--- config.mk ---
export PLATFORM = ihp-sg13g2
export DESIGN_NAME = fifo_write_arbiter
export DESIGN_NICKNAME = d
export VERILOG_FILES = /design/src/rtl/fifo_arb_pkg.sv /design/src/rtl/rr_priority_picker.sv /design/src/rtl/fifo_write_arbiter.sv
export SDC_FILE = /design/constraint.sdc
export NUM_CORES = 1
export LEC_CHECK = 0
export BUFFER_PORTS_ARGS = -buffer_cell sg13g2_buf_2
export CAP_MARGIN = 20
export CORE_AREA = 18 18 81 84
export DETAILED_ROUTE_END_ITERATION = 8
export DIE_AREA = 0 0 99 102
export PLACE_DENSITY = 0.63
export SETUP_SLACK_MARGIN = 0.3
export SKIP_LAST_GASP = 1
export SLEW_MARGIN = 10
export SYNTH_ARGS = -nofsm -noshare
export SYNTH_HDL_FRONTEND = slang
export SYNTH_SLANG_ARGS = --single-unit
--- constraint.sdc ---
create_clock -name clk -period 2.8 [get_ports clk]
set_input_delay 0 -clock clk [delete_from_list [all_inputs] [get_ports clk]]
set_output_delay 0 -clock clk [all_outputs]
set_load 0.05 [all_outputs]
--- src/rtl/fifo_arb_pkg.sv ---
// Shared types, width helpers and the packed-bus slice helper for the
// FIFO write-port arbiter and its priority picker.
package fifo_arb_pkg;

    typedef enum logic {
        IDLE  = 1'b0,
        GRANT = 1'b1
    } arb_state_e;

    // Index width for a field that must hold values 0..n-1, never narrower than one bit.
    function automatic int idx_width(input int n);
        return (n <= 1) ? 1 : $clog2(n);
    endfunction

    localparam int DEF_NUM_REQ    = 4;
    localparam int DEF_DATA_WIDTH = 8;
    localparam int DEF_BURST_LEN  = 4;
    localparam int DEF_GRANT_W    = idx_width(DEF_NUM_REQ);
    localparam int DEF_CNT_W      = idx_width(DEF_BURST_LEN);

    // Bit offset of word 'idx' inside a bus of packed 'width'-bit words.
    function automatic int slice_lsb(input int idx, input int width);
        return idx * width;
    endfunction

endpackage

--- src/rtl/rr_priority_picker.sv ---
// Combinational round-robin picker: returns the first set request at or
// above rr_ptr, wrapping modulo NUM_REQ. Shared by read- and write-side schedulers.
module rr_priority_picker
    import fifo_arb_pkg::*;
#(
    parameter  int NUM_REQ = DEF_NUM_REQ,
    localparam int IDX_W   = idx_width(NUM_REQ)
) (
    input  logic [NUM_REQ-1:0] req,
    input  logic [IDX_W-1:0]   rr_ptr,
    output logic [IDX_W-1:0]   winner,
    output logic               any_req
);

    // Candidate index rr_ptr+offset folded back into 0..NUM_REQ-1.
    function automatic logic [IDX_W-1:0] wrap_add(input logic [IDX_W-1:0] base, input int offset);
        int sum = int'(base) + offset;
        if (sum >= NUM_REQ) begin
            sum = sum - NUM_REQ;
        end
        return IDX_W'(sum);
    endfunction

    // Scan from the farthest candidate to the nearest so the nearest set request wins.
    always_comb begin
        // NOTE: every output of a combinational block gets a default first, so no latch is inferred.
        winner  = rr_ptr;
        any_req = |req;
        for (int k = NUM_REQ - 1; k >= 0; k--) begin
            if (req[wrap_add(rr_ptr, k)]) begin
                winner = wrap_add(rr_ptr, k);
            end
        end
    end

endmodule

--- src/rtl/fifo_write_arbiter.sv ---
// Round-robin arbiter sharing the FIFO write port among NUM_REQ producers.
// A grant lasts up to BURST_LEN accepted beats; every release passes through
// one IDLE cycle. Beats are never issued while the FIFO reports full.
module fifo_write_arbiter
    import fifo_arb_pkg::*;
#(
    parameter  int NUM_REQ    = DEF_NUM_REQ,
    parameter  int DATA_WIDTH = DEF_DATA_WIDTH,
    parameter  int BURST_LEN  = DEF_BURST_LEN,
    localparam int GRANT_W    = idx_width(NUM_REQ),
    localparam int CNT_W      = idx_width(BURST_LEN)
) (
    input  logic                          clk,
    input  logic                          w_rst,
    input  logic [NUM_REQ-1:0]            req_valid,
    input  logic [NUM_REQ*DATA_WIDTH-1:0] req_data,
    output logic [NUM_REQ-1:0]            req_ready,
    input  logic                          full,
    output logic                          w_en,
    output logic [DATA_WIDTH-1:0]         data_in,
    output logic [GRANT_W-1:0]            grant_id,
    output logic                          busy
);

    arb_state_e         state_q, state_d;
    logic [GRANT_W-1:0] rr_ptr_q, rr_ptr_d;
    logic [GRANT_W-1:0] grant_q, grant_d;
    logic [CNT_W-1:0]   beat_cnt_q, beat_cnt_d;

    logic [GRANT_W-1:0] winner;
    logic               any_req;
    logic               grant_valid;
    logic               beat;
    logic               last_beat;
    logic [GRANT_W-1:0] next_ptr;

    rr_priority_picker #(
        .NUM_REQ (NUM_REQ)
    ) u_picker (
        .req     (req_valid),
        .rr_ptr  (rr_ptr_q),
        .winner  (winner),
        .any_req (any_req)
    );

    assign busy        = (state_q == GRANT);
    assign grant_valid = req_valid[grant_q];
    assign beat        = busy & grant_valid & ~full;
    assign last_beat   = (beat_cnt_q == CNT_W'(BURST_LEN - 1));
    assign next_ptr    = (grant_q == GRANT_W'(NUM_REQ - 1)) ? '0 : grant_q + 1'b1;
    assign w_en        = beat;
    assign grant_id    = grant_q;

    // One-hot accept strobe to the grantee, only on a beat.
    always_comb begin
        req_ready = '0;
        if (beat) begin
            req_ready[grant_q] = 1'b1;
        end
    end

    // Route the grantee's word to the FIFO; drive zero outside GRANT.
    always_comb begin
        data_in = '0;
        if (busy) begin
            data_in = req_data[slice_lsb(int'(grant_q), DATA_WIDTH) +: DATA_WIDTH];
        end
    end

    // Next-state logic: arbitrate in IDLE, count beats and release in GRANT.
    always_comb begin
        state_d    = state_q;
        rr_ptr_d   = rr_ptr_q;
        grant_d    = grant_q;
        beat_cnt_d = beat_cnt_q;
        unique case (state_q)
            IDLE: begin
                if (any_req) begin
                    state_d    = GRANT;
                    grant_d    = winner;
                    beat_cnt_d = '0;
                end
            end
            GRANT: begin
                if (!grant_valid) begin
                    // Grantee went quiet: give the port up early.
                    state_d  = IDLE;
                    rr_ptr_d = next_ptr;
                end else if (!full) begin
                    if (last_beat) begin
                        state_d  = IDLE;
                        rr_ptr_d = next_ptr;
                    end else begin
                        beat_cnt_d = beat_cnt_q + 1'b1;
                    end
                end
                // full with valid held: stall, nothing changes.
            end
            default: state_d = IDLE;
        endcase
    end

    // State registers with asynchronous active-low reset.
    always_ff @(posedge clk or negedge w_rst) begin
        if (!w_rst) begin
            state_q    <= IDLE;
            rr_ptr_q   <= '0;
            grant_q    <= '0;
            beat_cnt_q <= '0;
        end else begin
            // NOTE: sequential state uses non-blocking assignment so every register samples pre-edge values.
            state_q    <= state_d;
            rr_ptr_q   <= rr_ptr_d;
            grant_q    <= grant_d;
            beat_cnt_q <= beat_cnt_d;
        end
    end

endmodule

==> results by stage, run 1 <==
Route:
- The routed wire length on Metal3 is 1.72 mm.
- The top layer reached by signal wires is Metal4.
- The routed wire length is 3.73 mm.
- The post-route DRC violation count is 0.
- The detailed-route vias per instance is 5.64.
- The initial detailed-routing violation count is 46.
- The number of iterations in the first detailed-routing pass is 4.
- The wire length on Metal2 is 1.97 mm.
- The count of vias placed by the detailed router is 789.
- The wire length per cell after detailed routing is 26.6 um.
- The count of nets left with antenna violations once routing finished came out at 0.
- The Metal4 wirelength from detailed routing is 42 um.

Yosys:
- The most used flip-flop cell after synthesis is sg13g2_dfrbpq_1.
- Synthesis inferred 7 register bits.
- The number of distinct library cell variants in the gate-level netlist after synthesis is 25.
- In this run the cell area of the synthesized design comes to 1300 um2.
- The xor/xnor cell area share of the yosys netlist is 1.11%.
- The post-synthesis cell count is 82.
- The average size of a mapped cell is 15.9 um2.
- In the synthesized netlist, mux cells make up 27.7% of the area.
- The post-synth net total is 121.
- By area, the combinational part of the netlist is dominated by multiplexers.
- Summing the areas of all compound-gate instances in the mapped netlist gives 10.4% of the synthesized area.
- For this run, the number of Yosys warnings is 1.
- The portion of the post-synthesis area used by sequential elements is 26.3%.
- The synthesized netlist devotes 26.1% of its cell area to simple gates.

Layout:
- The post-route netlist has 42.1% of its cells at a drive strength greater than 1.
- In the final design database the tool counted 180 nets.
- The library cell used most frequently in the layout, excluding fill and tap cells, is sg13g2_buf_2.
- The area added between synthesis and finish is 37.0%.
- The number of antenna diodes in the final layout is 0.
- The library cells used most frequently in the layout, excluding fill and tap cells, are sg13g2_buf_2 (57), sg13g2_nand2_1 (10), sg13g2_and2_1 (9).
- With fillers left out, the area of the finished cells amounts to 1790 um2.
- The finished layout holds 140 standard cells, fillers aside.

STA:
- The relative slew slack is 88.9%.
- The maximum operating frequency is 782 MHz.
- The worst path uses 45.7% of the clock period.
- The setup clock skew after layout is 0.00248 ns.
- The time the worst path needs with I/O delays and setup is 1.28 ns.
- Adding up every negative setup slack in the final design gives 0 ns.
- The number of max-fanout violations in the final report is 0.
- The total count of hold-check failures in the final report is 0.
- The count of final max-slew check failures is 0.
- The count of final setup violators is 0.
- Setup repair after global routing left no endpoint under its margin.
- The worst-margin pin slew is 0.279 ns.

Critical path:
- The worst register-to-register path begins at grant_id[0].
- In this run the worst setup path terminates at w_en.
- The peak fanout along the critical path is 8.
- The family of cells with the greatest summed delay on the critical path is buffers and inverters.
- The critical path contains buffers and inverters numbering 2 combined.
- STA puts the critical path data arrival time at 1.28 ns.
- The startpoint class of the critical path is a flip-flop.
- For the worst setup path, the data required time is 2.80 ns.
- The terminus of the critical flop-to-flop path is beat_cnt_q[0].
- The cell repeated most along the worst path is sg13g2_mux2_1.
- Walking the worst path, the cells encountered are buf_1, mux2_1, mux2_1, and2_2, buf_2.
- For flop-to-flop paths, the worst setup slack is 1.53 ns.
- The worst setup path category is reg2out.
- The peak per-stage delay on the critical path is 0.27 ns.
- STA classifies the critical path endpoint as an output port.
- The number of cells on the worst reg-to-reg path is 6.
- The worst setup path startpoint is grant_id[0].
- On the critical path, the stage with the largest delay is an instance of sg13g2_buf_1.
- The critical path runs through a total of 5 cells.

Floorplanning:
- The floorplan step defined a die boundary enclosing 10,100 um2.
- The floorplan step set the die height to 102 um.
- Row generation in the floorplan step produced 17 rows.
- The initial core utilization is 32.5%.
- In this run the standard cell core region covers 4010 um2.
- The tap cell count is 0.
- The die boundary width is 99 um.
- During I/O placement, the number of pins put on the boundary was 55.

GRT:
- The all-layer global routing usage is 5.05%.
- The first-pass GRT wire length is 5.59 mm.
- The via count of the first global-routing pass is 815.
- The number of antenna violations at the first check in global routing is 0.
- Summed over all layers, the global routing overflow is 0.
- The pin count of the biggest net entering global routing is 9.

Pwr:
- The total internal power is 0.000472 W.
- The clock network burns 5.3% of the power.
- The largest vdd supply drop is 2.51 mV.
- The analysis attributes to net switching a power of 0.000377 W.
- The leakage component of the power is 148 nW.
- The portion of total power attributed to combinational logic is 66.8%.
- For this design the ratio of total power to cell area is 475 nW/um2.
- The switching share of total power is 44.4%.
- The share of total power in sequential cells is 27.9%.

Placement:
- Detailed placement ended at an HPWL of 3.28 mm.
- The placed cell area is 1750 um2.
- The number of I/O port buffers is 54.
- The placed cell count is 136.
- The weighted congestion at the end of routability-driven global placement is 0.475.

Clock tree:
- The largest buffer count on any clock path is 2.
- After clock tree synthesis, the clock-pin slew on the worst setup and hold paths is 0.05 ns.
- The TritonCTS buffer count is 3.
- CTS saw 7 sinks.
- The number of gates resized after CTS was 0.
- After clock tree synthesis, the flow added hold-fix buffers numbering 0.
- The buffers inserted during post-CTS setup optimization is 0.
- The H-tree depth is 1.
- The clock root buffer master is sg13g2_buf_2.
- The clock tree from TritonCTS is built.
- The clock latency on the worst-skew pair is 0.15 ns.

Hold path:
- The type of the most critical hold path is in2async.

Outcome:
- The run finished with clean final reports.

Job:
- Max-cap violations in this run came to 0.
[state kept, by name, indices dropped and copies added, names as in the netlist]
name,flops
grant_id,2
beat_cnt_q,2
busy,1
rr_ptr_q,2
[cell usage after synthesis (3+ instances only)]
master            n  area share (%)
sg13g2_inv_1      6             2.5
sg13g2_nand2b_1   3             2.1
sg13g2_and2_1     9             6.3
sg13g2_nor2_1     3             1.7
sg13g2_o21ai_1    7             4.9
sg13g2_dfrbpq_1   7              26
sg13g2_nor2b_1    3             2.1
sg13g2_mux4_1     8              23
sg13g2_buf_1      3             1.7
sg13g2_nand2_1   10             5.6
sg13g2_a21oi_1    4             2.8
[stage by stage]
stage	setup WS, ns	hold WS (ns)	utilization, %	total power (W)
4_1_cts	1.51	0.0828	44.6	0.000854
5_1_grt	1.43	0.0848	44.6	0.000898
2_1_floorplan	1.41	0.0970	-	0.000692
6_report	1.52	0.0857	44.6	0.000848
3_3_place_gp	1.59	0.249	43.8	0.000798
3_5_place_dp	1.55	0.245	43.8	0.000809
[power by group through the flow]
stage                      clock, W  sequential [W]  combinational [W]
after floorplan                   0        0.000261           0.000432
after global placement            0        0.000237           0.000562
after detailed placement          0        0.000239           0.000569
after CTS                 0.0000468        0.000237           0.000570
after global routing      0.0000499        0.000244           0.000604
final                     0.0000447        0.000237           0.000567
[worst min path at each step]
stage | startpoint | to | slack [ns] | depth (start not counted)
after floorplan | w_rst | beat_cnt_q[0] | 0.1 | 0
after global placement | w_rst | beat_cnt_q[0] | 0.25 | 1
after detailed placement | w_rst | beat_cnt_q[1] | 0.25 | 1
after CTS | w_rst | beat_cnt_q[1] | 0.08 | 1
after global routing | w_rst | beat_cnt_q[1] | 0.08 | 1
final | w_rst | beat_cnt_q[1] | 0.09 | 1
[layer usage]
layer   global-route usage [%]  vias to the layer above
Metal1                       -                      424
Metal2                    12.7                      359
Metal3                    7.92                        6
Metal4                       0                        0
Metal5                       0                        -
[area by class of cell]
cell class | instances | area, um2
fill | 260 | 2220
multi-input combinational | 64 | 853
timing repair buffer | 59 | 526
sequential | 7 | 343
inverter | 6 | 32.7
clock buffer | 3 | 27.2
clock inverter | 1 | 5.44
[worst register-to-register path, stage by stage, from the launching register on]
cell             delay (ns)
sg13g2_dfrbpq_1        0.25
sg13g2_buf_1           0.27
sg13g2_mux2_1          0.24
sg13g2_mux2_1          0.13
sg13g2_and2_2          0.11
sg13g2_nor2b_1         0.07
sg13g2_o21ai_1         0.08
[kinds of logic (layout without fill, tap and decap cells)]
family,after synthesis,after routing
xor gates and xnor gates,1,1
AOI/OAI and AO/OA,14,14
buffers and inverters,11,69
muxes,11,11
DFF,7,7
and+or+nand+nor,38,38
(Power assumes the default switching activity.)
==> run 2, diff against run 1 <==
PLACE_DENSITY = 0.65   (was 0.63)
clock period = 1 ns   (was 2.8 ns; I/O delays follow)
==> results by stage, run 2 (synthesis gave the netlist of run 1 again) <==
Route:
- After detailed routing, the total wire length is 4.00 mm.
- The top layer reached by signal wires is Metal3.
- After detailed routing, the average wire length per cell comes to 26.2 um.
- The routed wire length on Metal3 is 1.95 mm.
- Detailed routing inserted a total of 817 vias.
- The detailed router put a total of 2.05 mm of wire on Metal2.
- The post-route DRC violation count is 0.
- The first detailed-routing pass ran for 4 iterations.
- Wire segments on Metal4 add up to 0 um in the final route.
- The detailed-route vias per instance is 5.34.
- The detail route stage leaves a number of antenna-violating nets equal to 0.
- In this run, the number of DRC markers left after iteration 0 of detailed routing was 33.

Floorplanning:
- In this run the standard cell core region covers 4010 um2.
- The total die area is 10,100 um2.
- During I/O placement, the number of pins put on the boundary was 55.
- The tap cell count is 0.
- The height of the die is 102 um.
- Once the floorplan was initialized, standard cells occupied 32.5% of the core.
- The number of placement rows is 17.
- The floorplan step set the die width to 99 um.

STA:
- The number of max-fanout violations in the final report was 0.
- Measured against its own limit, the worst slew margin works out to 94.2%.
- The maximum operating frequency is 1050 MHz.
- The final worst-path cycle share is 95.0%.
- The count of final max-slew check failures is 0.
- Setup repair after global routing could not meet its margin everywhere.
- The time the worst path needs with I/O delays and setup is 0.950 ns.
- The total count of hold-check failures in the final report is 0.
- The setup clock skew after layout is 0.00144 ns.
- Across all setup checks in the final design, the least slack found is 0.0500 ns.
- The count of final setup violators is 0.
- The setup TNS after final layout is 0 ns.
- The worst-margin pin slew is 0.147 ns.

Clock tree:
- The later pin in the worst-skew pair is clocked with a latency of 0.15 ns.
- The cts-stage hold buffer count is 0.
- The largest buffer count on any clock path is 2.
- The TritonCTS buffer count is 3.
- The clock tree from TritonCTS is built.
- Clock tree synthesis selected as its root buffer the cell sg13g2_buf_2.
- After clock tree synthesis, the clock-pin slew on the worst setup and hold paths is 0.05 ns.
- The clock drives 7 sinks.
- The H-tree depth is 1.

Placement:
- The weighted congestion at the end of routability-driven global placement is 0.468.
- The wire-length estimate of the detail-placed layout is 3.39 mm.
- The number of I/O port buffers is 54.
- The post-placement worst setup slack is 0.0695 ns.
- The placed cell count is 138.

Critical path:
- In this design, the stage delay of the slowest critical-path cell is 0.23 ns.
- Data on the critical path is required at its endpoint by 1.00 ns.
- Along the worst path, the maximum fanout reaches 5.
- STA classifies the critical path endpoint as an output port.
- The critical path is of the reg2out type.
- The critical path goes through buf_2, buf_8, mux4_1, and2_2, buf_8.
- The startpoint class of the critical path is a flip-flop.
- The data arrival time of the critical path is 0.95 ns.
- The slowest stage cell on the critical path is sg13g2_dfrbpq_2.
- By instance count, the cell type seen most on the critical path is sg13g2_buf_8.

GRT:
- Across every metal layer, demand over resource in global routing totals 5.36%.
- The global route total overflow is 0.
- Entering global routing, the biggest net connects 9 pins.
- The first-pass GRT wire length is 5.99 mm.
- The via count of the first global-routing pass was 863.
- The number of antenna violations at the first check in global routing is 0.

Outcome:
- The flow ran to the end, and the final reports show no timing, DRC or antenna violations.

Pwr:
- The leakage component of the power is 134 nW.
- For this design the ratio of total power to cell area is 1390 nW/um2.
- The largest vdd supply drop is 4.82 mV.

Layout:
- For this run, the post-layout net count is 193.
- The library cells used most frequently in the layout, excluding fill and tap cells, are sg13g2_buf_2 (46), sg13g2_buf_8 (18), sg13g2_and2_2 (9), sg13g2_buf_1 (9), sg13g2_mux4_1 (8).
- The post-layout instance count excluding filler cells is 153.
- 0 antenna diodes ended up in the layout.
- Leaving out fill and tap cells, the most frequent cell in the layout is sg13g2_buf_2.
- From synthesis to final layout, the design area changed by 70.5%.
- The final design utilization is 55.5%.
- The fraction of layout cells with a size suffix above 1 is 57.5%.

Hold path:
- In this run the worst hold path is classified as in2async.

Job:
- The max-capacitance violation count is 0.
run 2: path summary, 6_finish.rpt:
| check | end | slack (ns) | from | depth (start not counted) |
|---|---|---|---|---|
| worst max register to register | beat_cnt_q[0] | 0.08 | grant_id[0] | 5 |
| min in group clk | grant_id[1] | 0.12 | req_valid[1] | 4 |
| worst min-delay path | grant_id[0] | 0.09 | w_rst | 1 |
| max in group asynchronous | beat_cnt_q[0] | 0.89 | w_rst | 1 |
| worst max-delay path | data_in[3] | 0.05 | grant_id[0] | 5 |
| worst min register to register | beat_cnt_q[0] | 0.33 | beat_cnt_q[0] | 2 |
run 2: repair_timing:
item / CTS / global route
gates resized for setup: 39 / 6
endpoints found under the setup margin: 23 / 20
setup buffers: 6 / 5
pin swaps: 4 / 7
gates cloned: 0 / 0
run 2: through the flow:
step	hold WS [ns]	area [um2]	power, W
2_1_floorplan	0.0726	1350	0.00201
3_3_place_gp	0.244	1810	0.00230
3_5_place_dp	0.245	1810	0.00232
4_1_cts	0.0896	2140	0.00294
5_1_grt	0.0956	2220	0.00323
6_report	0.0895	2220	0.00309
run 2: power breakdown:
group | switching, W | total, W | internal (W)
clock | 0.0000638 | 0.000126 | 0.0000622
combinational | 0.00103 | 0.00230 | 0.00127
sequential | 0.0000962 | 0.000664 | 0.000568
total | 0.00119 | 0.00309 | 0.00190
run 2: routing by layer:
layer,up-vias,GRT usage [%]
Metal2,367,12.8
Metal4,0,0
Metal5,-,0
Metal1,450,-
Metal3,0,8.99
run 2: layout make-up:
type	count	area (um2)
Fill cell	220	1790
Timing Repair Buffer	72	909
Multi-Input combinational cell	64	896
Sequential cell	7	348
Inverter	6	38.1
Clock buffer	3	27.2
Clock inverter	1	5.44
run 2: critical path: cells and delay by family (launching register included):
kind          cells  cell delay [ns]
buf+inv           3             0.27
flops             1             0.23
mux               1             0.22
simple gates      1             0.09
==> run 3, diff against run 2 <==
MAX_ROUTING_LAYER = Metal4   (was not set)
==> results by stage, run 3 (synthesis gave the netlist of run 1 again) <==
Placement:
- The post-detailed-placement half-perimeter wirelength is 3.39 mm.
- The post-placement worst setup slack is 0.0695 ns.
- Buffers placed on the I/O ports in this run total 54.
- The weighted congestion at the end of routability-driven global placement is 0.595.
- The number of placed instances, taps included, is 138.

Floorplanning:
- The initialized floorplan defines 17 standard-cell rows.
- The boundary pin count is 55.
- In this run the vertical extent of the chip is 102 um.
- After floorplanning, the core was sized to cover 4010 um2.
- The total die area is 10,100 um2.
- The initial utilization of the core area, before any placement, comes to 32.5%.
- The tap cell count is 0.
- The die boundary width is 99 um.

Clock tree:
- The TritonCTS buffer count is 3.
- The H-tree depth is 1.
- The clock tree from TritonCTS is built.
- The number of clock sinks seen by CTS is 7.
- The clock latency on the worst-skew pair is 0.15 ns.
- The clock slew at the register clock pins of the worst setup and hold paths is 0.05 ns.
- Counting along the longest clock path gives a buffer depth of 2.
- In this run the clock root is driven by a sg13g2_buf_2.

Critical path:
- The setup check on the worst reg-to-reg path leaves a slack of 0.07 ns.
- The worst setup path is captured at an output port.
- The cell repeated most along the worst path is sg13g2_buf_8.
- The worst register-to-register path ends at beat_cnt_q[0].
- The number of cells on the worst reg-to-reg path is 5.
- STA classifies the critical path startpoint as a flip-flop.
- In this run the worst path has a maximum fanout of 5.
- The worst register-to-register path begins at grant_id[0].
- STA puts the critical path data arrival time at 0.95 ns.
- The number of buffers and inverters on the critical path is 3.
- The worst setup path category is reg2out.
- Broken down by cell family, the worst path's largest delay share belongs to buffers and inverters.
- For the worst setup path, the data required time is 1.00 ns.
- The slowest stage of the critical path is the sg13g2_dfrbpq_2 cell.
- Walking the worst path, the cells encountered are buf_2, buf_8, mux4_1, and2_2, buf_8.
- The most critical setup path has its startpoint at grant_id[0].
- The largest single stage delay on the critical path is 0.23 ns.

GRT:
- The via count of the first global-routing pass is 872.
- The first-pass GRT wire length is 6.02 mm.
- The number of antenna violations at the first check in global routing came to 0.
- Global routing used 7.42% of the available tracks across all layers.
- The total overflow left after global routing is 0.
- The pin count of the biggest net entering global routing is 9.

Layout:
- From synthesis to final layout, the design area changed by 73.6%.
- In the final design database the tool counted 195 nets.
- The fraction of layout cells with a size suffix above 1 is 60.6%.
- At the end of the flow the core is filled with cells to 56.5%.
- The post-layout instance count excluding filler cells is 155.
- After filler insertion, the fill cell instance count of the layout stands at 219.
- The commonest non-fill, non-tap cell in the layout is sg13g2_buf_2.
- The library cells used most frequently in the layout, excluding fill and tap cells, are sg13g2_buf_2 (46), sg13g2_buf_8 (18), sg13g2_buf_1 (11).
- The diode insertion count for antenna repair is 0.

Pwr:
- Power spread over the standard cell area amounts to 1380 nW/um2.
- The design draws 0.00313 W.
- Summed over all cells, the static leakage comes to 132 nW.
- IR analysis of the VDD net gives a maximum drop of 7.24 mV.

Route:
- The number of iterations in the first detailed-routing pass is 4.
- The detailed router put a total of 2.15 mm of wire on Metal2.
- The detailed-route vias per instance is 5.39.
- The antenna violation net count after detailed routing is 0.
- In the routed design, unresolved DRC markers number 0.
- After detailed routing, the Metal3 layer carries 1.95 mm of wire.
- The routed wire length is 4.11 mm.
- The routed design uses 15 um of Metal4 wire.
- The count of vias placed by the detailed router is 836.
- Dividing the detail-routed wire length by the instance count gives 26.5 um.
- The initial detailed-routing violation count is 48.

STA:
- After layout, the minimum clock period comes to 0.950 ns.
- The relative slew slack is 94.4%.
- The count of final setup violators is 0.
- Across the routed clock network, the largest skew measured is 0.000859 ns.
- The worst-margin pin slew is 0.141 ns.
- The number of max-fanout violations in the final report is 0.
- The total count of hold-check failures in the final report is 0.
- The maximum operating frequency is 1050 MHz.
- Setup repair after global routing could not meet its margin everywhere.
- The count of final max-slew check failures is 0.
- The final worst-path cycle share is 95.0%.
- Setup slack closes at 0.0497 ns.

Hold path:
- The path class of the tightest hold or removal check is in2async.

Outcome:
- The flow ran to the end, and the final reports show no timing, DRC or antenna violations.

Job:
- Max-cap violations in this run came to 0.
[run 3: cell count changes in the layout (fill, tap and decap cells not counted)]
cell,before,now
sg13g2_nor3_2,0,2
sg13g2_buf_1,9,11
sg13g2_or2_2,0,1
sg13g2_nor3_1,2,0
sg13g2_a21oi_1,4,3
sg13g2_dfrbpq_2,3,5
sg13g2_or2_1,1,0
sg13g2_dfrbpq_1,4,2
sg13g2_a21oi_2,0,1
[run 3: final cells by class]
type | count | area, um2 | share of cell area [%]
clock buffers | 3 | 27.2 | 1.20
clock inverters | 1 | 5.44 | 0.240
inverters | 6 | 38.1 | 1.68
multi-input cells | 64 | 918 | 40.5
flip-flops and latches | 7 | 352 | 15.5
repair buffers | 74 | 924 | 40.8
[run 3: worst max-delay path by stage]
stage | to | slack (ns) | cells after the start
after floorplan | beat_cnt_q[0] | -0.12 | 6
after global placement | data_in[5] | 0.09 | 5
after detailed placement | data_in[5] | 0.07 | 5
after CTS | beat_cnt_q[0] | 0.07 | 5
after global routing | beat_cnt_q[0] | -0.01 | 5
final | data_in[3] | 0.05 | 5
[run 3: report_power, final]
| group | switching, W | internal (W) |
|---|---|---|
| combinational | 0.00105 | 0.00129 |
| clock | 0.0000628 | 0.0000622 |
| sequential | 0.0000909 | 0.000576 |
| total | 0.00120 | 0.00193 |
[run 3: per-layer routing]
layer   global-route usage [%]  vias to the layer above  share of wire, %
Metal1                       -                      454                 -
Metal2                    12.9                      376                52
Metal3                    8.96                        6                47
Metal4                       0                        0              0.37
Metal5                       -                        -                 0
[run 3: per-stage QoR]
step           hold WS [ns]  setup TNS (ns)  cell area, um2
2_1_floorplan        0.0726          -0.214            1350
3_3_place_gp          0.244               0            1810
3_5_place_dp          0.245               0            1810
4_1_cts              0.0896               0            2140
5_1_grt              0.0953         -0.0117            2260
6_report             0.0901               0            2260
[run 3: timing repair]
item	in CTS	in global routing
endpoints found under the setup margin	23	20
hold buffers	0	0
pin swaps	4	8
setup buffers	6	7
endpoints found under the hold margin	0	0
resized for setup	39	12
